This design was run with modified .lib files in place of the original ASAP7 PDK's. Gate delays, capacitances and power were changed (see the excerpt below), so these are not the results of the original ASAP7. The PDK's .lef, .gds and wire RC files are unchanged.

`src/rtl/fletcher_frame_appender_pkg.sv`:
```
// Shared definitions for the Fletcher frame appender: FSM state encoding,
// the Fletcher modulus helper and the checksum word-order constant.
package fletcher_frame_appender_pkg;

    // Appender phases: forwarding payload, emitting the high checksum word,
    // emitting the low checksum word.
    typedef enum logic [1:0] {
        ST_PASS  = 2'd0,
        ST_CK_HI = 2'd1,
        ST_CK_LO = 2'd2
    } state_e;

    // Checksum word order on the wire is {B, A}: B leaves first, A closes the frame.
    localparam logic CK_FIRST_IS_B = 1'b1;

    // Fletcher modulus for a given word width: 2^width - 1.
    function automatic longint unsigned fletcher_modulus(input int word_width);
        return (64'd1 << word_width) - 64'd1;
    endfunction

endpackage

```
`src/rtl/fletcher_accum.sv`:
```
// Fletcher running-sum pair (A, B) kept in 0..M-1 with M = 2^WordWidth-1.
// clr has priority over en so a frame can close and reopen cleanly.
module fletcher_accum
    import fletcher_frame_appender_pkg::*;
#(
    parameter int WordWidth = 8
) (
    input  logic                 clk,
    input  logic                 rst_n,
    input  logic                 en,
    input  logic                 clr,
    input  logic [WordWidth-1:0] d,
    output logic [WordWidth-1:0] a,
    output logic [WordWidth-1:0] b
);

    localparam int SumWidth = WordWidth + 1;
    localparam logic [SumWidth-1:0] Modulus = SumWidth'(fletcher_modulus(WordWidth));

    // One's-complement style add: both operands are at most M, so a single
    // conditional subtract brings the result back into 0..M-1 (d = M adds 0).
    function automatic logic [WordWidth-1:0] mod_add(
        input logic [WordWidth-1:0] x,
        input logic [WordWidth-1:0] y
    );
        logic [SumWidth-1:0] sum;
        sum = {1'b0, x} + {1'b0, y};
        if (sum >= Modulus) begin
            sum = sum - Modulus;
        end else begin
            sum = sum;
        end
        return sum[WordWidth-1:0];
    endfunction

    logic [WordWidth-1:0] a_r;
    logic [WordWidth-1:0] b_r;
    logic [WordWidth-1:0] a_nxt_s;
    logic [WordWidth-1:0] b_nxt_s;

    // Next A then B, B folding in the freshly updated A.
    always_comb begin
        a_nxt_s = mod_add(a_r, d);
        b_nxt_s = mod_add(b_r, a_nxt_s);
    end

    // Accumulator registers: clear wins over update, otherwise hold.
    always_ff @(posedge clk or negedge rst_n) begin
        if (!rst_n) begin
            a_r <= {WordWidth{1'b0}};
            b_r <= {WordWidth{1'b0}};
        end else if (clr) begin
            a_r <= {WordWidth{1'b0}};
            b_r <= {WordWidth{1'b0}};
        end else if (en) begin
            a_r <= a_nxt_s;
            b_r <= b_nxt_s;
        end else begin
            a_r <= a_r;
            b_r <= b_r;
        end
    end

    assign a = a_r;
    assign b = b_r;

endmodule

```
`src/rtl/fletcher_frame_appender.sv`:
```
// Streaming stage that forwards payload words unchanged and appends the
// Fletcher checksum {B, A} as two trailing words after each in_last word.
// Optional build macro FLETCHER_FRAMECOUNT_EN adds a 16-bit count of frames
// whose closing checksum word has been taken downstream.
module fletcher_frame_appender
    import fletcher_frame_appender_pkg::*;
#(
    parameter  int ChecksumWidth = 16,
    localparam int WordWidth     = ChecksumWidth / 2
) (
    input  logic                 clk,
    input  logic                 rst_n,
    input  logic                 in_valid,
    output logic                 in_ready,
    input  logic [WordWidth-1:0] in_data,
    input  logic                 in_last,
    output logic                 out_valid,
    input  logic                 out_ready,
    output logic [WordWidth-1:0] out_data,
    output logic                 out_last
`ifdef FLETCHER_FRAMECOUNT_EN
    ,
    output logic [15:0]          frame_count
`endif
);

    state_e               state_r;
    state_e               state_nxt_s;

    logic                 out_valid_r;
    logic [WordWidth-1:0] out_data_r;
    logic                 out_last_r;

    logic                 load_ok_s;
    logic                 in_ready_s;
    logic                 accept_s;

    logic                 ld_word_s;
    logic [WordWidth-1:0] word_s;
    logic                 last_s;
    logic                 valid_nxt_s;
    logic                 acc_en_s;
    logic                 acc_clr_s;

    logic [WordWidth-1:0] acc_a_s;
    logic [WordWidth-1:0] acc_b_s;
    logic [WordWidth-1:0] hi_word_s;
    logic [WordWidth-1:0] lo_word_s;

    fletcher_accum #(
        .WordWidth(WordWidth)
    ) u_accum (
        .clk   (clk),
        .rst_n (rst_n),
        .en    (acc_en_s),
        .clr   (acc_clr_s),
        .d     (in_data),
        .a     (acc_a_s),
        .b     (acc_b_s)
    );

    // Handshake qualifiers: the single output register can load when empty
    // or draining; input is only taken while forwarding and out of reset.
    always_comb begin
        load_ok_s  = !out_valid_r || out_ready;
        in_ready_s = (state_r == ST_PASS) && load_ok_s && rst_n;
        accept_s   = in_valid && in_ready_s;
        hi_word_s  = CK_FIRST_IS_B ? acc_b_s : acc_a_s;
        lo_word_s  = CK_FIRST_IS_B ? acc_a_s : acc_b_s;
    end

    // State register.
    always_ff @(posedge clk or negedge rst_n) begin
        if (!rst_n) begin
            state_r <= ST_PASS;
        end else begin
            state_r <= state_nxt_s;
        end
    end

    // Next-state: close the frame on the accepted last word, then step
    // through the two checksum words as the output register frees up.
    always_comb begin
        state_nxt_s = state_r;
        case (state_r)
            ST_PASS: begin
                if (accept_s && in_last) begin
                    state_nxt_s = ST_CK_HI;
                end else begin
                    state_nxt_s = ST_PASS;
                end
            end
            ST_CK_HI: begin
                if (load_ok_s) begin
                    state_nxt_s = ST_CK_LO;
                end else begin
                    state_nxt_s = ST_CK_HI;
                end
            end
            ST_CK_LO: begin
                if (load_ok_s) begin
                    state_nxt_s = ST_PASS;
                end else begin
                    state_nxt_s = ST_CK_LO;
                end
            end
            default: begin
                state_nxt_s = ST_PASS;
            end
        endcase
    end

    // Output decode: what the output register loads this cycle and how the
    // accumulators move.
    always_comb begin
        ld_word_s   = 1'b0;
        word_s      = {WordWidth{1'b0}};
        last_s      = 1'b0;
        valid_nxt_s = out_valid_r;
        acc_en_s    = 1'b0;
        acc_clr_s   = 1'b0;
        case (state_r)
            ST_PASS: begin
                if (accept_s) begin
                    ld_word_s   = 1'b1;
                    word_s      = in_data;
                    last_s      = 1'b0;
                    valid_nxt_s = 1'b1;
                    acc_en_s    = 1'b1;
                end else if (load_ok_s) begin
                    valid_nxt_s = 1'b0;
                end else begin
                    valid_nxt_s = out_valid_r;
                end
            end
            ST_CK_HI: begin
                if (load_ok_s) begin
                    ld_word_s   = 1'b1;
                    word_s      = hi_word_s;
                    last_s      = 1'b0;
                    valid_nxt_s = 1'b1;
                end else begin
                    valid_nxt_s = out_valid_r;
                end
            end
            ST_CK_LO: begin
                if (load_ok_s) begin
                    ld_word_s   = 1'b1;
                    word_s      = lo_word_s;
                    last_s      = 1'b1;
                    valid_nxt_s = 1'b1;
                    acc_clr_s   = 1'b1;
                end else begin
                    valid_nxt_s = out_valid_r;
                end
            end
            default: begin
                valid_nxt_s = 1'b0;
            end
        endcase
    end

    // Output register: data/last only change on a load so they stay stable
    // while the consumer stalls.
    always_ff @(posedge clk or negedge rst_n) begin
        if (!rst_n) begin
            out_valid_r <= 1'b0;
            out_data_r  <= {WordWidth{1'b0}};
            out_last_r  <= 1'b0;
        end else if (ld_word_s) begin
            out_valid_r <= valid_nxt_s;
            out_data_r  <= word_s;
            out_last_r  <= last_s;
        end else begin
            out_valid_r <= valid_nxt_s;
            out_data_r  <= out_data_r;
            out_last_r  <= out_last_r;
        end
    end

`ifdef FLETCHER_FRAMECOUNT_EN
    logic [15:0] frame_count_r;

    // Frame counter: bumps when the closing checksum word is taken; wraps.
    always_ff @(posedge clk or negedge rst_n) begin
        if (!rst_n) begin
            frame_count_r <= 16'd0;
        end else if (out_valid_r && out_ready && out_last_r) begin
            frame_count_r <= frame_count_r + 16'd1;
        end else begin
            frame_count_r <= frame_count_r;
        end
    end

    assign frame_count = frame_count_r;
`endif

    assign in_ready  = in_ready_s;
    assign out_valid = out_valid_r;
    assign out_data  = out_data_r;
    assign out_last  = out_last_r;

endmodule

```
`config.mk`:
```
export PLATFORM = asap7
export DESIGN_NAME = fletcher_frame_appender
export DESIGN_NICKNAME = d
export VERILOG_FILES = /design/src/rtl/fletcher_frame_appender_pkg.sv /design/src/rtl/fletcher_accum.sv /design/src/rtl/fletcher_frame_appender.sv
export SDC_FILE = /design/constraint.sdc
export NUM_CORES = 1
export LEC_CHECK = 0
export ABC_AREA = 1
export BC_NLDM_LIB_FILES = /design/modified/asap7sc7p5t_AO_RVT_FF_nldm_211120.lib /design/modified/asap7sc7p5t_INVBUF_RVT_FF_nldm_220122.lib /design/modified/asap7sc7p5t_OA_RVT_FF_nldm_211120.lib /design/modified/asap7sc7p5t_SIMPLE_RVT_FF_nldm_211120.lib /design/modified/asap7sc7p5t_SEQ_RVT_FF_nldm_220123.lib
export BUFFER_PORTS_ARGS = -buffer_cell BUFx3_ASAP7_75t_R
export CAP_MARGIN = 10
export CORE_ASPECT_RATIO = 1.75
export CORE_UTILIZATION = 65
export CORNER = BC
export DETAILED_ROUTE_END_ITERATION = 10
export GPL_ROUTABILITY_DRIVEN = 0
export PLACE_DENSITY = 0.87
export REMOVE_ABC_BUFFERS = 1
export SETUP_SLACK_MARGIN = 30.0
export SYNTH_ARGS = -nofsm -noshare
export SYNTH_HDL_FRONTEND = slang
export SYNTH_SLANG_ARGS = --single-unit
```
`constraint.sdc`:
```
# times in ps, capacitances in fF
create_clock -name clk -period 510 [get_ports clk]
set_clock_uncertainty 20 [all_clocks]
set_input_delay 76.5 -clock clk [delete_from_list [all_inputs] [get_ports clk]]
set_output_delay 76.5 -clock clk [all_outputs]
set_load 2 [all_outputs]
```
`asap7_excerpts/config.mk`:
```
# From asap7/config.mk (excerpt)
# The design's config.mk overrides what is set with ?=.
export DONT_USE_CELLS          = *x1p*_ASAP7* *xp*_ASAP7*
export DONT_USE_CELLS          += SDF* ICG*
export IO_PLACER_H             ?= M4
export IO_PLACER_V             ?= M5
export MIN_ROUTING_LAYER       ?= M2
export MIN_CLK_ROUTING_LAYER   ?= M4
export MAX_ROUTING_LAYER       ?= M7
```
`asap7_excerpts/tech.lef`:
```
# From asap7/lef/asap7_tech_1x_201209.lef (excerpt)
LAYER M2
  TYPE ROUTING ;
  DIRECTION HORIZONTAL ;
  WIDTH 0.018 ;
  PITCH 0.045 0.036 ;
END M2
LAYER M3
  TYPE ROUTING ;
  DIRECTION VERTICAL ;
  PITCH 0.036 ;
  WIDTH 0.018 ;
END M3
LAYER M4
  TYPE ROUTING ;
  DIRECTION HORIZONTAL ;
  PITCH 0.048 ;
  WIDTH 0.024 ;
END M4
LAYER M5
  TYPE ROUTING ;
  DIRECTION VERTICAL ;
  PITCH 0.048 ;
  WIDTH 0.024 ;
END M5
LAYER M6
  TYPE ROUTING ;
  DIRECTION HORIZONTAL ;
  PITCH 0.064 ;
  WIDTH 0.032 ;
END M6
LAYER M7
  TYPE ROUTING ;
  DIRECTION VERTICAL ;
  PITCH 0.064 ;
  WIDTH 0.032 ;
  TYPE ROUTING ;
  DIRECTION VERTICAL ;
END M7
# From asap7/lef/asap7sc7p5t_28_R_1x_220121a.lef (excerpt)
SITE asap7sc7p5t
  CLASS CORE ;
  SIZE 0.054 BY 0.270 ;
END asap7sc7p5t
```
`asap7_excerpts/setRC.tcl`:
```
# From asap7/setRC.tcl (excerpt)
# Resistance in kohm and capacitance in fF, per um of wire. Final timing uses extracted values instead.
set_layer_rc -layer M2 -resistance 4.62311E-02 -capacitance 1.84542E-01
set_layer_rc -layer M3 -resistance 3.63251E-02 -capacitance 1.53955E-01
set_layer_rc -layer M4 -resistance 2.03083E-02 -capacitance 1.89434E-01
set_layer_rc -layer M5 -resistance 1.93005E-02 -capacitance 1.71593E-01
set_layer_rc -layer M6 -resistance 1.18619E-02 -capacitance 1.76146E-01
set_layer_rc -layer M7 -resistance 1.25311E-02 -capacitance 1.47030E-01
set_wire_rc -signal -resistance 3.23151E-02 -capacitance 1.73323E-01
set_wire_rc -clock -resistance 5.13971E-02 -capacitance 1.44549E-01
```
`asap7_excerpts/modified/cells.lib`:
```
/* modified .lib (not the original values) */
/* Excerpt of the modified library that the flow read. It holds, for a selection of cell families,
   the type with the most instances after synthesis (run 1). Some cells of the worst setup path
   after layout (run 1) are included. Some of that path's arcs have their delay table, with only the
   index points near the path's slews and loads. Of an arc's conditions, only those that set its
   delay on the path are kept. Further tables are examples, with their first few index points only.
   All files have the units and conditions of the first. Everything else is left out. */
/* /design/modified/asap7sc7p5t_AO_RVT_FF_nldm_211120.lib (modified) */
library (asap7sc7p5t_AO_RVT_FF_nldm_211120) {
  delay_model : table_lookup;
  capacitive_load_unit (1,ff);
  leakage_power_unit : "1pW";
  time_unit : "1ps";
  voltage_unit : "1V";
  nom_voltage : 0.77;
  lu_table_template (delay_template_7x7_x1) {
    variable_1 : input_net_transition;
    variable_2 : total_output_net_capacitance;
  }
  cell (AOI21x1_ASAP7_75t_R) {
    area : 0.11664;
    leakage_power () {
      value : 120.381;
    }
    pin (Y) {
      direction : output;
      function : "(!A1 * !B) + (!A2 * !B)";
      timing () {
        related_pin : "A2";
        timing_sense : negative_unate;
        timing_type : combinational;
        cell_rise (delay_template_7x7_x1) {
          index_1 ("10, 20");
          index_2 ("2.88, 5.76, 11.52");
          values ( \
            "14.5044, 21.8854, 36.6834", \
            "16.9305, 24.3844, 39.1609" \
          );
        }
      }
    }
    pin (A1) {
      direction : input;
      capacitance : 0.917445;
    }
    pin (A2) {
      direction : input;
      capacitance : 0.80643;
    }
    pin (B) {
      direction : input;
      capacitance : 0.918799;
    }
  }
}
/* /design/modified/asap7sc7p5t_INVBUF_RVT_FF_nldm_220122.lib (modified) */
library (asap7sc7p5t_INVBUF_RVT_FF_nldm_211120) {
  lu_table_template (delay_template_7x7_x1) {
    variable_1 : input_net_transition;
    variable_2 : total_output_net_capacitance;
  }
  cell (BUFx2_ASAP7_75t_R) {
    area : 0.0729;
    leakage_power () {
      value : 198.311;
    }
    pin (Y) {
      direction : output;
      function : "A";
    }
    pin (A) {
      direction : input;
      capacitance : 0.490486;
    }
  }
  cell (BUFx3_ASAP7_75t_R) {
    area : 0.08748;
    pin (Y) {
      direction : output;
      function : "A";
      timing () {
        related_pin : "A";
        timing_sense : positive_unate;
        timing_type : combinational;
        cell_fall (delay_template_7x7_x1) {
          index_1 ("5, 10");
          index_2 ("1.44, 2.88, 5.76");
          values ( \
            "12.6623, 14.3371, 17.1622", \
            "14.3408, 16.0168, 18.8348" \
          );
        }
      }
    }
    pin (A) {
      direction : input;
      capacitance : 0.589486;
    }
  }
  cell (INVx1_ASAP7_75t_R) {
    area : 0.04374;
    leakage_power () {
      value : 75.6696;
    }
    pin (Y) {
      direction : output;
      function : "!A";
      timing () {
        related_pin : "A";
        timing_sense : negative_unate;
        timing_type : combinational;
        cell_fall (delay_template_7x7_x1) {
          index_1 ("5, 10, 20");
          index_2 ("0.72, 1.44");
          values ( \
            "5.16292, 7.01667", \
            "6.50147, 8.73038", \
            "8.18554, 11.1762" \
          );
        }
      }
    }
    pin (A) {
      direction : input;
      capacitance : 0.574321;
    }
  }
}
/* /design/modified/asap7sc7p5t_OA_RVT_FF_nldm_211120.lib (modified) */
library (asap7sc7p5t_OA_RVT_FF_nldm_211120) {
  lu_table_template (delay_template_7x7_x1) {
    variable_1 : input_net_transition;
    variable_2 : total_output_net_capacitance;
  }
  power_lut_template (power_template_7x7_x1) {
    variable_1 : input_transition_time;
    variable_2 : total_output_net_capacitance;
  }
  cell (OAI21x1_ASAP7_75t_R) {
    area : 0.11664;
    leakage_power () {
      value : 216.116;
    }
    pin (Y) {
      direction : output;
      function : "(!A1 * !A2) + (!B)";
      timing () {
        related_pin : "A2";
        timing_sense : negative_unate;
        timing_type : combinational;
        cell_rise (delay_template_7x7_x1) {
          index_1 ("5, 10, 20");
          index_2 ("0.72, 1.44, 2.88, 5.76, 11.52");
          values ( \
            "4.49727, 5.60524, 7.78452, 12.1103, 20.7252", \
            "5.19019, 6.31388, 8.50284, 12.8349, 21.4623", \
            "6.26716, 7.5507, 9.91719, 14.2705, 22.8981" \
          );
        }
      }
      internal_power () {
        related_pin : "B";
        when : "(!A1 * A2)";
        rise_power (power_template_7x7_x1) {
          index_1 ("5, 10");
          index_2 ("0.72, 1.44");
          values ( \
            "0.291415, 0.29705", \
            "0.284664, 0.288064" \
          );
        }
      }
    }
    pin (A1) {
      direction : input;
      capacitance : 1.11529;
    }
    pin (A2) {
      direction : input;
      capacitance : 0.971028;
    }
    pin (B) {
      direction : input;
      capacitance : 1.241;
    }
  }
}
/* /design/modified/asap7sc7p5t_SIMPLE_RVT_FF_nldm_211120.lib (modified) */
library (asap7sc7p5t_SIMPLE_RVT_FF_nldm_250407) {
  lu_table_template (delay_template_7x7) {
    variable_1 : input_net_transition;
    variable_2 : total_output_net_capacitance;
  }
  power_lut_template (power_template_7x7) {
    variable_1 : input_transition_time;
    variable_2 : total_output_net_capacitance;
  }
  cell (AND2x2_ASAP7_75t_R) {
    area : 0.08748;
    cell_leakage_power : 244.01;
    leakage_power () {
      value : 244.01;
    }
    pin (Y) {
      direction : output;
      function : "(A * B)";
      timing () {
        related_pin : "A";
        timing_sense : positive_unate;
        timing_type : combinational;
        cell_rise (delay_template_7x7) {
          index_1 ("5, 10");
          index_2 ("1.44, 2.88");
          values ( \
            "14.22, 16.6549", \
            "15.1692, 17.6017" \
          );
        }
      }
    }
    pin (A) {
      direction : input;
      capacitance : 0.542906;
    }
    pin (B) {
      direction : input;
      capacitance : 0.553931;
    }
  }
  cell (FAx1_ASAP7_75t_R) {
    area : 0.20412;
    cell_leakage_power : 376.664;
    leakage_power () {
      value : 376.664;
    }
    pin (CON) {
      direction : output;
      function : "(!A * !B) + (!A * !CI) + (!B * !CI)";
      timing () {
        related_pin : "CI";
        timing_sense : negative_unate;
        timing_type : combinational;
        when : "(!A * B)";
        cell_rise (delay_template_7x7) {
          index_1 ("10, 20");
          index_2 ("1.44, 2.88, 5.76");
          values ( \
            "12.601, 17.7102, 27.7487", \
            "14.654, 19.7685, 29.8436" \
          );
        }
      }
    }
    pin (SN) {
      direction : output;
      function : "(A * B * !CI) + (A * !B * CI) + (!A * B * CI) + (!A * !B * !CI)";
    }
    pin (A) {
      direction : input;
      capacitance : 1.71636;
    }
    pin (B) {
      direction : input;
      capacitance : 1.88326;
    }
    pin (CI) {
      direction : input;
      capacitance : 1.38708;
    }
  }
  cell (NAND2x1_ASAP7_75t_R) {
    area : 0.08748;
    cell_leakage_power : 97.1203;
    leakage_power () {
      value : 97.1203;
    }
    pin (Y) {
      direction : output;
      function : "(!A) + (!B)";
      timing () {
        related_pin : "A";
        timing_sense : negative_unate;
        timing_type : combinational;
        cell_rise (delay_template_7x7) {
          index_1 ("5, 10, 20");
          index_2 ("0.72, 1.44");
          values ( \
            "8.37534, 10.5378", \
            "10.1455, 12.3209", \
            "13.2778, 15.8662" \
          );
        }
      }
    }
    pin (A) {
      direction : input;
      capacitance : 0.906343;
    }
    pin (B) {
      direction : input;
      capacitance : 0.907662;
    }
  }
  cell (NOR2x1_ASAP7_75t_R) {
    area : 0.08748;
    cell_leakage_power : 75.6903;
    leakage_power () {
      value : 75.6903;
    }
    pin (Y) {
      direction : output;
      function : "(!A * !B)";
      timing () {
        related_pin : "A";
        timing_sense : negative_unate;
        timing_type : combinational;
        cell_fall (delay_template_7x7) {
          index_1 ("10, 20");
          index_2 ("0.72, 1.44, 2.88");
          values ( \
            "5.76272, 6.98809, 9.34361", \
            "7.32258, 8.8759, 11.4811" \
          );
        }
      }
      internal_power () {
        related_pin : "B";
        rise_power (power_template_7x7) {
          index_1 ("5, 10, 20");
          index_2 ("0.72, 1.44, 2.88");
          values ( \
            "0.297216, 0.304085, 0.309609", \
            "0.28958, 0.295276, 0.302782", \
            "0.28823, 0.29112, 0.295908" \
          );
        }
      }
    }
    pin (A) {
      direction : input;
      capacitance : 0.849763;
    }
    pin (B) {
      direction : input;
      capacitance : 0.861268;
    }
  }
  cell (OR2x2_ASAP7_75t_R) {
    area : 0.08748;
    cell_leakage_power : 236.026;
    leakage_power () {
      value : 236.026;
    }
    pin (Y) {
      direction : output;
      function : "(A) + (B)";
      timing () {
        related_pin : "A";
        timing_sense : positive_unate;
        timing_type : combinational;
        cell_rise (delay_template_7x7) {
          index_1 ("5, 10");
          index_2 ("1.44, 2.88");
          values ( \
            "11.8555, 13.8104", \
            "13.1509, 15.1007" \
          );
        }
      }
    }
    pin (A) {
      direction : input;
      capacitance : 0.545413;
    }
    pin (B) {
      direction : input;
      capacitance : 0.54344;
    }
  }
  cell (TIEHIx1_ASAP7_75t_R) {
    area : 0.04374;
    cell_leakage_power : 1.60861;
    leakage_power () {
      value : 1.60861;
    }
    pin (H) {
      direction : output;
      function : "1";
    }
  }
  cell (XOR2x2_ASAP7_75t_R) {
    area : 0.16038;
    cell_leakage_power : 438.462;
    leakage_power () {
      value : 438.462;
    }
    pin (Y) {
      direction : output;
      function : "(A * !B) + (!A * B)";
      timing () {
        related_pin : "B";
        timing_sense : non_unate;
        timing_type : combinational;
        cell_rise (delay_template_7x7) {
          index_1 ("20, 40");
          index_2 ("1.44, 2.88");
          values ( \
            "23.2489, 25.4001", \
            "26.8805, 29.0221" \
          );
        }
      }
    }
    pin (A) {
      direction : input;
      capacitance : 0.826536;
    }
    pin (B) {
      direction : input;
      capacitance : 0.897844;
    }
  }
}
/* /design/modified/asap7sc7p5t_SEQ_RVT_FF_nldm_220123.lib (modified) */
library (asap7sc7p5t_SEQ_RVT_FF_nldm_220123) {
  lu_table_template (delay_template_7x7) {
    variable_1 : input_net_transition;
    variable_2 : total_output_net_capacitance;
  }
  power_lut_template (passive_power_template_7x1) {
    variable_1 : input_transition_time;
  }
  cell (DFFASRHQNx1_ASAP7_75t_R) {
    area : 0.37908;
    leakage_power () {
      value : 350.835;
    }
    pin (QN) {
      direction : output;
      function : "IQN";
      timing () {
        related_pin : "CLK";
        timing_sense : non_unate;
        timing_type : rising_edge;
        cell_rise (delay_template_7x7) {
          index_1 ("5, 10");
          index_2 ("0.72, 1.44");
          values ( \
            "25.8607, 28.3331", \
            "26.9213, 29.4007" \
          );
        }
      }
    }
    pin (CLK) {
      direction : input;
      capacitance : 0.382396;
      internal_power () {
        when : "(!D * !RESETN * !SETN * !QN)";
        rise_power (passive_power_template_7x1) {
          index_1 ("5, 10");
          values ( \
            "0.22746, 0.224169" \
          );
        }
      }
    }
    pin (D) {
      direction : input;
      capacitance : 0.473806;
    }
    pin (RESETN) {
      direction : input;
      capacitance : 0.610211;
    }
    pin (SETN) {
      direction : input;
      capacitance : 0.88499;
    }
    ff (IQN,IQNN) {
      clear : "!SETN";
      clocked_on : "CLK";
      next_state : "!D";
      preset : "!RESETN";
    }
  }
}
```
The following results are with the modified .lib, not the original.
# The excerpt's cells in the synthesized netlist (run 1)
# synth_cells_by_type
cell_type,count,total_area_um2
NOR2x1,73,6.386
INVx1,66,2.887
OAI21x1,49,5.715
DFFASRHQNx1,28,10.614
NAND2x1,21,1.837
XOR2x2,12,1.925
BUFx2,12,0.875
AOI21x1,10,1.166
AND2x2,3,0.262
OR2x2,3,0.262
FAx1,2,0.408
TIEHIx1,1,0.044
other types (19),103,12.597
all cells,383,44.979

# Slew, load and delay along the final worst setup path (run 1)
# Extracted parasitics: loads include the wires, and delays are computed at the effective capacitance, not at the whole load.
# layout_launch
path_type,in2reg
input_arrival_ps,76.5
# layout_arcs
cell_type,pins,edges,input_wire_delay_ps,input_slew_ps,fanout,output_load_fF,cell_delay_ps
BUFx3,A -> Y,fall -> fall,0.0,0.1,3,2.08,11.7
INVx1,A -> Y,fall -> rise,0.1,7.2,1,0.96,7.1
NOR2x1,B -> Y,rise -> fall,0.1,8.9,2,1.47,6.0
INVx1,A -> Y,fall -> rise,0.0,10.2,1,1.41,9.6
FAx1,CI -> CON,rise -> fall,0.1,12.3,3,2.44,13.6
INVx1,A -> Y,fall -> rise,0.2,22.7,2,2.00,15.3
NOR2x1,A -> Y,rise -> fall,0.1,19.5,1,1.15,8.1
OAI21x1,A2 -> Y,fall -> rise,0.1,8.6,2,2.38,7.5
OAI22x1,A1 -> Y,rise -> fall,0.3,11.6,3,3.54,8.8
INVx2,A -> Y,fall -> rise,0.1,13.2,2,1.91,8.5
NOR2x1,B -> Y,rise -> fall,0.1,10.2,1,1.12,5.6
OAI21x1,A2 -> Y,fall -> rise,0.1,8.6,3,3.13,8.6
[... 2 more ...],--,--,--,--,--,--,--
OAI21x1,A1 -> Y,fall -> rise,0.2,6.2,2,1.65,6.1
INVx1,A -> Y,rise -> fall,0.0,9.4,1,1.43,8.5
FAx1,CI -> CON,fall -> rise,0.1,10.5,2,2.16,15.2
XOR2x2,B -> Y,rise -> rise,0.1,26.6,3,2.66,26.1
NOR2x1,B -> Y,rise -> fall,0.3,10.7,2,2.34,7.7
OAI21x1,B -> Y,fall -> rise,0.2,11.8,3,2.88,5.7
NOR2x1,B -> Y,rise -> fall,0.1,13.2,2,2.69,8.8
INVx3,A -> Y,fall -> rise,0.2,12.8,3,3.33,9.1
NOR3x1,A -> Y,rise -> fall,0.3,11.3,2,1.44,7.0
AOI21x1,A2 -> Y,fall -> rise,0.1,11.7,7,8.03,27.6
NOR2x1,B -> Y,rise -> fall,1.4,53.5,1,1.24,10.1
OAI22x1,A1 -> Y,fall -> rise,0.1,11.8,1,0.65,5.1
# layout_path_end
arrival_time_ps,355.4
required_ps,523.7
slack_ps,168.3

The following results are with the modified .lib, not the original.
==> results.py, run 1 <==
metrics = {
    "floorplan": {
        "die_w_microns": 8.29,
        "die_area_sq_um": 108,
        "initial_core_util": 0.671,
        "die_h_microns": 13.0,
        "coreArea_sq_um": 67.1,
        "row_count": 40,
        "io_pins": 24,
    },
    "clock_tree": {
        "cts_sinks": 28,
        "ctsRootBufferMaster": "BUFx4",
        "path_clk_slew_ps": 20,
        "cts_setup_buffers": 0,
        "cts-htree-levels": 1,
        "cts_tree": "built",
        "cts.repair.resized": 0,
        "hold_buffers": 0,
        "cts_buffers": 3,
        "clock_latency_ps": 43,
        "clk_path_buf_depth": 2,
    },
    "synthesis": {
        "yosysTopAreaCellShare": 0.236,
        "syn_inst": 383,
        "synth_flop_cell": "DFFASRHQNx1",
        "yosysTopAreaCell": "DFFASRHQNx1",
        "yosysSeqAreaShare": 0.236,
        "synth_common_cells": "73 x NOR2x1, 66 x INVx1, 49 x OAI21x1",
        "synth_area_leaders": "DFFASRHQNx1 24%, NOR2x1 14%, OAI21x1 13%, INVx1 6.4%, XOR2x2 4.3%",
        "ys_types": 31,
        "yosysMostFrequentCell": "NOR2x1",
        "ys_warn_count": 1,
        "netlist_area_sq_um": 45.0,
        "async_flop_share": 1.00,
        "avgSynthCellArea_sq_um": 0.117,
        "ys_ff_latch": 28,
    },
    "worst_setup_path": {
        "cp-end-kind": "flip-flop",
        "timing.critical_path.mode_cell": "NOR2x1",
        "cp.arrival_ps": 355,
        "critPathRequiredTime_ps": 524,
        "worstSetupStartpointType": "input port",
        "cpMaxStageDelayCell": "AOI21x1",
        "critical_path_class": "input port to flip-flop",
        "cp_slowest_stage_delay_ps": 28,
        "critPathMaxFanout": 7,
    },
    "placement": {
        "place_area_sq_um": 49.5,
        "port_buffers": 23,
        "dp_cells": 500,
        "hpwl_microns": 653,
    },
    "grt": {
        "track_usage": 0.0969,
        "grt_pass1_wl_microns": 1330,
        "gr-total-overflow": 0,
        "grt_pass1_vias": 3073,
        "grt_max_degree": 30,
    },
    "finish": {
        "insertedDiodeCount": 0,
        "final_cells": 504,
        "drive_gt1_frac": 0.241,
        "fill_cells": 379,
        "syn_to_final_growth_pct": 10.9,
        "multi_input_area_sq_um": 29.4,
        "seq_area_sq_um": 10.6,
        "post-route-cell-area_sq_um": 49.9,
        "layout.nets": 440,
    },
    "drt": {
        "wirelength_microns": 785,
        "vias": 3082,
        "drt_iter0_markers": 42,
        "wl_per_cell_microns": 1.56,
        "drc": 0,
        "dr.pass1.iters": 2,
        "vias_per_cell": 6.12,
        "ant_nets": 0,
    },
    "sta": {
        "final.setup.tns_ps": 0,
        "rsz0062_at_grt": "no",
        "slew_viol_final": 0,
        "worstMarginPinSlew_ps": 95.9,
        "max_freq_ghz": 2.93,
        "slew_headroom": 0.700,
        "setup_violations": 0,
        "fin_crit_sh": 0.670,
        "fin_crit_ps": 342,
        "hold_viol": 0,
    },
    "hold_path": {
        "hold_class": "flip-flop to flip-flop",
    },
    "run_status": {
        "outcome": "finished clean",
    },
    "run": {
        "cap_viol_max_count": 0,
    },
}
==> worst paths after layout <==
kind | startpoint | endpoint | slack, ps | cells past startpoint
setup / recovery | in_data[0] | u_accum.b[1]$_DFFE_PN0P_ | 168 | 26
hold / removal | out_data[4]$_DFFE_PN0P_ | out_data[4]$_DFFE_PN0P_ | 9 | 1
setup reg to reg | u_accum.a[0]$_DFFE_PN0P_ | u_accum.b[1]$_DFFE_PN0P_ | 181 | 24
hold reg to reg | out_data[4]$_DFFE_PN0P_ | out_data[4]$_DFFE_PN0P_ | 9 | 1
max in group asynchronous | rst_n | u_accum.a[7]$_DFFE_PN0P_ | 431 | 1
min in group asynchronous | rst_n | state_r[1]$_DFF_PN0_ | 24 | 1
==> routing by layer <==
layer  vias to the layer above  global-route usage  wire (microns)
M1                        1239                   -               -
M2                        1682               0.175             236
M3                         132               0.244             474
M4                          29             0.00936              46
M5                           0              0.0334              27
M6                           0                   0               0
M7                           -                   0               0
==> layout by cell type (no fill, tap or decap), types with 5 or more instances in the layout <==
cell type    Yosys  layout
INVx1           66      66
AOI21x1         10      10
NOR2x1          73      73
NOR3x1           6       6
OA21x2          14      14
TIEHIx1          1      28
XOR2x2          12      12
OAI22x1          5       5
XNOR2x2          7       7
BUFx3            0      23
INVx2           14      14
NAND2x1         21      21
DFFASRHQNx1     28      28
OAI21x1         49      49
AO32x1           8       8
AO221x1          6       6
NOR2x2          12      12
AO21x1           7       7
XOR2x1           9       9
==> area by class of cell <==
class | count | area share
timing repair buffer | 23 | 0.0404
tie | 28 | 0.0246
tap | 80 | 0.0468
multi-input combinational | 258 | 0.589
sequential | 28 | 0.213
inverter | 83 | 0.0789
clock inverter | 1 | 0.00146
clock buffer | 3 | 0.00614
==> registers in the layout, indices dropped and copies added, names as in the netlist <==
signal and cells:
u_accum.b 8, out_data 8, state_r 2, out_last 1, out_valid 1, u_accum.a 8
==> metrics by stage <==
| step | worst slack [ps] | hold WS [ps] | utilization |
|---|---|---|---|
| floorplan | 160 | 6.56 | - |
| global placement | 132 | 7.64 | 0.738 |
| detailed placement | 127 | 8.76 | 0.738 |
| CTS | 171 | 9.01 | 0.743 |
| global route | 157 | 10.1 | 0.743 |
| finish | 168 | 8.61 | 0.743 |
==> critical path: cells and delay by family <==
kind | cells | cell delay (ps)
AO/OA/AOI/OAI | 8 | 82
adder cells (fa/ha/maj) | 2 | 29
buffers and inverters | 8 | 83
AND/OR/NAND/NOR | 7 | 53
XOR/XNOR | 1 | 26
==> cells by family (layout without fill, tap and decap cells) <==
logic type / after synthesis / count (layout) / share of synthesized area
AO/OA/AOI/OAI: 103 / 103 / 0.266
XOR/XNOR: 28 / 28 / 0.103
flip-flops: 28 / 28 / 0.236
other: 1 / 28 / 0.000972
adder cells (fa/ha/maj): 4 / 4 / 0.0149
buffers and inverters: 96 / 110 / 0.110
AND/OR/NAND/NOR: 123 / 123 / 0.269
Power of run 1 is left out: the tool's default activity adds up to more than one toggle a clock period on the data nets, which glitch-free logic cannot reach.
==> run 2, diff against run 1 <==
--- a/config.mk
+++ b/config.mk
@@ -10,11 +10,11 @@
 export BUFFER_PORTS_ARGS = -buffer_cell BUFx3_ASAP7_75t_R
 export CAP_MARGIN = 10
 export CORE_ASPECT_RATIO = 1.75
-export CORE_UTILIZATION = 65
+export CORE_UTILIZATION = 56
 export CORNER = BC
 export DETAILED_ROUTE_END_ITERATION = 10
 export GPL_ROUTABILITY_DRIVEN = 0
-export PLACE_DENSITY = 0.87
+export PLACE_DENSITY = 0.8
 export REMOVE_ABC_BUFFERS = 1
 export SETUP_SLACK_MARGIN = 30.0
 export SYNTH_ARGS = -nofsm -noshare
==> constraint.sdc (replaced) <==
# times in ps, capacitances in fF
create_clock -name clk -period 300 [get_ports clk]
set_clock_uncertainty 20 [all_clocks]
set_input_delay 45 -clock clk [delete_from_list [all_inputs] [get_ports clk]]
set_output_delay 45 -clock clk [all_outputs]
set_load 2 [all_outputs]
The following results are with the modified .lib, not the original.
==> run 2 against run 1 <==
  * The flow now finishes with violations (setup timing)
  * First-iteration DRC count decreased by 31%
  * Global-route usage down 0.23 points
  * Via count grew 9.4%
  * Flip-flop and latch count unchanged
  * Register-to-register slack got worse by 190 ps
  * Wire length increased by 12%
  * Non-clock buffer count is 57 higher
  * Setup slack got worse by 180 ps
  * Count of clock-buffer cells in the layout unchanged
  * Critical path type is now flip-flop to flip-flop
  * Critical endpoint is now u_accum.b[6]$_DFFE_PN0P_
  * Largest cell class unchanged
==> results.py, run 2 (synthesis gave the netlist of run 1 again) <==
metrics = {
    "drt": {
        "vias_per_cell": 5.95,
        "drt_iter0_markers": 29,
        "ant_nets": 0,
        "vias": 3371,
        "wirelength_microns": 877,
        "drc": 0,
        "wl_per_cell_microns": 1.55,
        "dr.pass1.iters": 4,
    },
    "sta": {
        "fin_crit_sh": 1.03,
        "slew_viol_final": 0,
        "setup_violations": 8,
        "fin_crit_ps": 309,
        "slew_headroom": 0.802,
        "rsz0062_at_grt": "yes",
        "hold_viol": 0,
        "setup_slack_ps": -9.47,
        "worstMarginPinSlew_ps": 63.3,
        "max_freq_ghz": 3.23,
    },
    "clock_tree": {
        "cts_tree": "built",
        "clock_latency_ps": 42,
        "clk_path_buf_depth": 2,
        "ctsRootBufferMaster": "BUFx4",
        "path_clk_slew_ps": 21,
        "cts_sinks": 28,
        "cts-htree-levels": 1,
        "cts_buffers": 3,
    },
    "run_status": {
        "outcome": "complete, but fails checks",
        "violations": "setup timing",
    },
    "placement": {
        "port_buffers": 23,
        "hpwl_microns": 731,
        "place_area_sq_um": 54.1,
    },
    "finish": {
        "layout.nets": 497,
        "drive_gt1_frac": 0.345,
        "final_cell_mix": "77 x BUFx3, 69 x NOR2x1, 64 x INVx1, 49 x OAI21x1",
        "post-route-cell-area_sq_um": 55.5,
        "seq_area_sq_um": 10.6,
        "final_common_cell": "BUFx3",
        "insertedDiodeCount": 0,
        "fill_cells": 461,
        "syn_to_final_growth_pct": 23.3,
        "multi_input_area_sq_um": 29.7,
    },
    "grt": {
        "grt_pass1_vias": 3301,
        "grt_pass1_wl_microns": 1480,
        "track_usage": 0.0945,
        "gr-total-overflow": 0,
        "grt_max_degree": 29,
    },
    "run": {
        "cap_viol_max_count": 0,
    },
    "floorplan": {
        "die_area_sq_um": 122,
        "initial_core_util": 0.579,
        "coreArea_sq_um": 77.7,
        "die_h_microns": 13.9,
        "row_count": 43,
        "die_w_microns": 8.77,
        "io_pins": 24,
    },
    "worst_setup_path": {
        "reg2reg_depth": 26,
        "critPathMaxFanout": 7,
        "r2r_slack_ps": -9,
        "worstSetupStartpointType": "flip-flop",
        "cp-end-kind": "flip-flop",
        "critPathRequiredTime_ps": 313,
        "cp.arrival_ps": 323,
        "r2r_end": "u_accum.b[6]$_DFFE_PN0P_",
        "reg2reg_from": "u_accum.a[0]$_DFFE_PN0P_",
        "critical_path_class": "flip-flop to flip-flop",
    },
    "hold_path": {
        "hold_class": "input port to asynchronous set/reset pin",
    },
}
[run 2: routing by layer]
layer  global-route usage  up-vias  wire length (microns)
M7                      0        -                      0
M6                      0        0                      0
M5                 0.0305        0                     31
M4                0.00338       28                     34
M3                  0.244      119                    545
M2                  0.169     1873                    266
M1                      -     1351                      -
[run 2: area by class of cell]
class	instances	share of cell area
flip-flops and latches	28	0.191
tie cells	28	0.0221
repair buffers	80	0.128
clock buffers	3	0.00552
well taps	86	0.0452
multi-input cells	258	0.535
clock inverters	1	0.00131
inverters	83	0.0718
[run 2: what timing repair did]
action | in CTS | in global routing
resized for setup | 7 | 1
endpoints found under the setup margin | 8 | 8
hold buffers | 1 | 0
pin swaps | 16 | 18
setup buffers | 5 | 1
hold endpoints to repair | 1 | 0
[run 2: stage by stage]
| stage | instances | hold slack, ps | utilization | worst slack (ps) | TNS, ps |
|---|---|---|---|---|---|
| detailed placement | 556 | 8.11 | 0.696 | -40.1 | -292 |
| CTS | 566 | 2.95 | 0.712 | -6.38 | -25.5 |
| finish | 567 | 4.92 | 0.713 | -9.47 | -42.4 |
| floorplan | 397 | 6.56 | - | -18.7 | -122 |
| global route | 567 | 2.01 | 0.713 | -20.1 | -132 |
| global placement | 556 | 7.63 | 0.696 | -35.4 | -257 |
[run 2: worst max path at each step]
stage / startpoint / to / slack [ps] / cells past startpoint
finish: u_accum.a[0]$_DFFE_PN0P_ / u_accum.b[6]$_DFFE_PN0P_ / -9 / 26
global route: u_accum.a[0]$_DFFE_PN0P_ / u_accum.b[4]$_DFFE_PN0P_ / -20 / 26
CTS: u_accum.a[0]$_DFFE_PN0P_ / u_accum.b[6]$_DFFE_PN0P_ / -6 / 26
detailed placement: in_data[0] / u_accum.b[1]$_DFFE_PN0P_ / -40 / 27
global placement: in_data[0] / u_accum.b[1]$_DFFE_PN0P_ / -35 / 26
floorplan: in_data[0] / u_accum.b[1]$_DFFE_PN0P_ / -19 / 23
[run 2: worst max-delay path: stages, from the launching register on]
cell and delay (ps):
DFFASRHQNx1 32, NOR2x1 8, INVx2 7, FAx1 12
BUFx3 17, NOR2x1 6, OA21x2 11, INVx2 5
NOR2x1 5, OAI21x1 5, NOR2x1 5, OAI21x1 5
OAI21x1 15, NOR2x1 10, OAI21x1 7, INVx2 6
FAx1 16, XOR2x2 27, NOR2x2 6, OAI21x1 4
NOR2x1 7, INVx3 8, NOR3x1 7, AOI21x1 12
BUFx3 19, OAI21x1 5, OAI21x1 5
Power of run 2 is left out for the same reason.
==> run 3, diff against run 2 <==
--- a/config.mk
+++ b/config.mk
@@ -7,13 +7,14 @@
 export LEC_CHECK = 0
 export ABC_AREA = 1
 export BC_NLDM_LIB_FILES = /design/modified/asap7sc7p5t_AO_RVT_FF_nldm_211120.lib /design/modified/asap7sc7p5t_INVBUF_RVT_FF_nldm_220122.lib /design/modified/asap7sc7p5t_OA_RVT_FF_nldm_211120.lib /design/modified/asap7sc7p5t_SIMPLE_RVT_FF_nldm_211120.lib /design/modified/asap7sc7p5t_SEQ_RVT_FF_nldm_220123.lib
-export BUFFER_PORTS_ARGS = -buffer_cell BUFx3_ASAP7_75t_R
+export BUFFER_PORTS_ARGS = -buffer_cell BUFx2_ASAP7_75t_R
 export CAP_MARGIN = 10
 export CORE_ASPECT_RATIO = 1.75
 export CORE_UTILIZATION = 56
 export CORNER = BC
 export DETAILED_ROUTE_END_ITERATION = 10
 export GPL_ROUTABILITY_DRIVEN = 0
+export MAX_ROUTING_LAYER = M5
 export PLACE_DENSITY = 0.8
 export REMOVE_ABC_BUFFERS = 1
 export SETUP_SLACK_MARGIN = 30.0
The following results are with the modified .lib, not the original.
==> run 3 against run 2 <==
  * The run still ends with setup timing unresolved
  * Global-route usage up 2.8 points
  * Sequential share of layout area up 0.35 points
  * First-iteration DRC count up 10%
  * Hold slack better by 0.20 ps
  * Critical path depth down 3
  * Wire length down 0.68%
  * Setup slack better by 4.1 ps
  * Cell count down 0.88%
  * Via count down 1.8%
  * Count of clock-buffer cells in the layout unchanged
  * Critical path type unchanged
==> results.py, run 3 (synthesis gave the netlist of run 1 again) <==
metrics = {
    "worst_setup_path": {
        "critPathMaxFanout": 7,
        "timing.critical_path.mode_cell": "OAI21x1",
        "worstSetupStartpointType": "flip-flop",
        "path_cells": "NOR2x1 > INVx2 > FAx1 > INVx1 > NOR2x1 > OAI21x1 > OAI22x1 > XOR2x1 > NOR3x1 > BUFx3 > OAI21x1 > OAI21x1 > NOR2x2 > NOR2x1 > XOR2x2 > NOR2x1 > OAI21x1 > NOR2x1 > INVx3 > NOR3x1 > AOI21x1 > OAI21x1 > OAI21x1",
        "cp-end-kind": "flip-flop",
        "critical_path_class": "flip-flop to flip-flop",
        "cp.arrival_ps": 319,
        "cpMaxStageDelayCell": "DFFASRHQNx1",
        "cp_slowest_stage_delay_ps": 32,
        "r2r_slack_ps": -5,
        "critPathRequiredTime_ps": 313,
    },
    "grt": {
        "grt_util_m3": 0.239,
        "grt_max_degree": 29,
        "m2_usage": 0.166,
        "gr-total-overflow": 0,
        "grt_pass1_vias": 3309,
        "grt-busiest-layer": "M3",
        "grt_pass1_wl_microns": 1460,
        "track_usage": 0.122,
        "gr-usage-m4": 0.00406,
    },
    "sta": {
        "max_freq_ghz": 3.27,
        "setup_slack_ps": -5.36,
        "fin_crit_sh": 1.02,
        "fin_crit_ps": 305,
        "whs_ps": 5.12,
        "slew_viol_final": 0,
        "worstMarginPinSlew_ps": 99.0,
        "rsz0062_at_grt": "yes",
        "final.setup.tns_ps": -25.5,
        "slew_headroom": 0.691,
        "hold_viol": 0,
        "setup_violations": 7,
    },
    "clock_tree": {
        "cts_sinks": 28,
        "clock_latency_ps": 43,
        "cts-htree-levels": 1,
        "path_clk_slew_ps": 22,
        "clk_path_buf_depth": 2,
        "ctsRootBufferMaster": "BUFx4",
        "cts_buffers": 3,
        "cts_tree": "built",
    },
    "drt": {
        "dr.pass1.iters": 4,
        "wirelength_microns": 871,
        "vias_per_cell": 5.89,
        "drt_iter0_markers": 32,
        "wl_per_cell_microns": 1.55,
        "drc": 0,
        "vias": 3310,
        "ant_nets": 0,
    },
    "finish": {
        "insertedDiodeCount": 0,
        "syn_to_final_growth_pct": 21.1,
        "final_common_cell": "NOR2x1",
        "layout.nets": 492,
        "final_cells": 562,
        "drive_gt1_frac": 0.332,
        "post-route-cell-area_sq_um": 54.5,
        "fill_cells": 447,
        "final_cell_mix": "72 x NOR2x1, 64 x INVx1, 50 x BUFx3, 49 x OAI21x1",
    },
    "placement": {
        "dp_cells": 553,
        "port_buffers": 23,
        "place_area_sq_um": 53.5,
        "hpwl_microns": 729,
    },
    "run_status": {
        "outcome": "complete, but fails checks",
        "violations": "setup timing",
    },
    "run": {
        "cap_viol_max_count": 0,
    },
    "floorplan": {
        "row_count": 43,
        "initial_core_util": 0.579,
        "die_area_sq_um": 122,
        "io_pins": 24,
        "die_w_microns": 8.77,
        "die_h_microns": 13.9,
        "coreArea_sq_um": 77.7,
    },
    "hold_path": {
        "hold_class": "input port to asynchronous set/reset pin",
    },
}
-- run 3: layout make-up --
| cell class | instances | area [sq um] | area share |
|---|---|---|---|
| repair buffers | 75 | 6.27 | 0.115 |
| flip-flops and latches | 28 | 10.6 | 0.195 |
| inverters | 83 | 3.98 | 0.0731 |
| tie cells | 28 | 1.22 | 0.0225 |
| clock inverters | 1 | 0.0729 | 0.00134 |
| well taps | 86 | 2.51 | 0.0461 |
| clock buffers | 3 | 0.306 | 0.00562 |
| multi-input cells | 258 | 29.5 | 0.541 |
-- run 3: worst max-delay path: cells and delay by family (launching register included) --
kind | cells | cell delay (ps)
AO/OA/AOI/OAI | 8 | 74
AND/OR/NAND/NOR | 8 | 65
buffers and inverters | 4 | 48
XOR/XNOR | 2 | 37
flip-flops | 1 | 32
adder cells (fa/ha/maj) | 1 | 15
-- run 3: stage by stage --
step                utilization  setup slack [ps]
CTS                       0.700             -7.42
floorplan                     -             -18.7
finish                    0.700             -5.36
detailed placement        0.688             -43.3
global route              0.700             -18.3
global placement          0.688             -38.1
-- run 3: layer usage --
layer	wire length, microns	vias up
M7	0	-
M6	0	0
M5	36	0
M4	35	27
M3	535	127
M2	264	1816
M1	-	1340
-- run 3: repair_timing --
action / in CTS / in global routing
endpoints found under the setup margin: 8 / 8
endpoints found under the hold margin: 1 / 0
setup buffers: 4 / 0
gates cloned: 0 / 0
pin swaps: 11 / 8
gates resized for setup: 5 / 0
hold buffers: 1 / 0
-- run 3: final timing paths --
kind / from / to / depth (start not counted)
worst max register to register: u_accum.a[0]$_DFFE_PN0P_ / u_accum.b[5]$_DFFE_PN0P_ / 23
worst min register to register: out_data[3]$_DFFE_PN0P_ / out_data[3]$_DFFE_PN0P_ / 1
worst min-delay path: rst_n / u_accum.a[0]$_DFFE_PN0P_ / 2
worst max-delay path: u_accum.a[0]$_DFFE_PN0P_ / u_accum.b[5]$_DFFE_PN0P_ / 23
min in group clk: out_ready / out_valid$_DFFE_PN0P_ / 4
max in group asynchronous: rst_n / u_accum.a[5]$_DFFE_PN0P_ / 2
Power of run 3 is left out for the same reason.
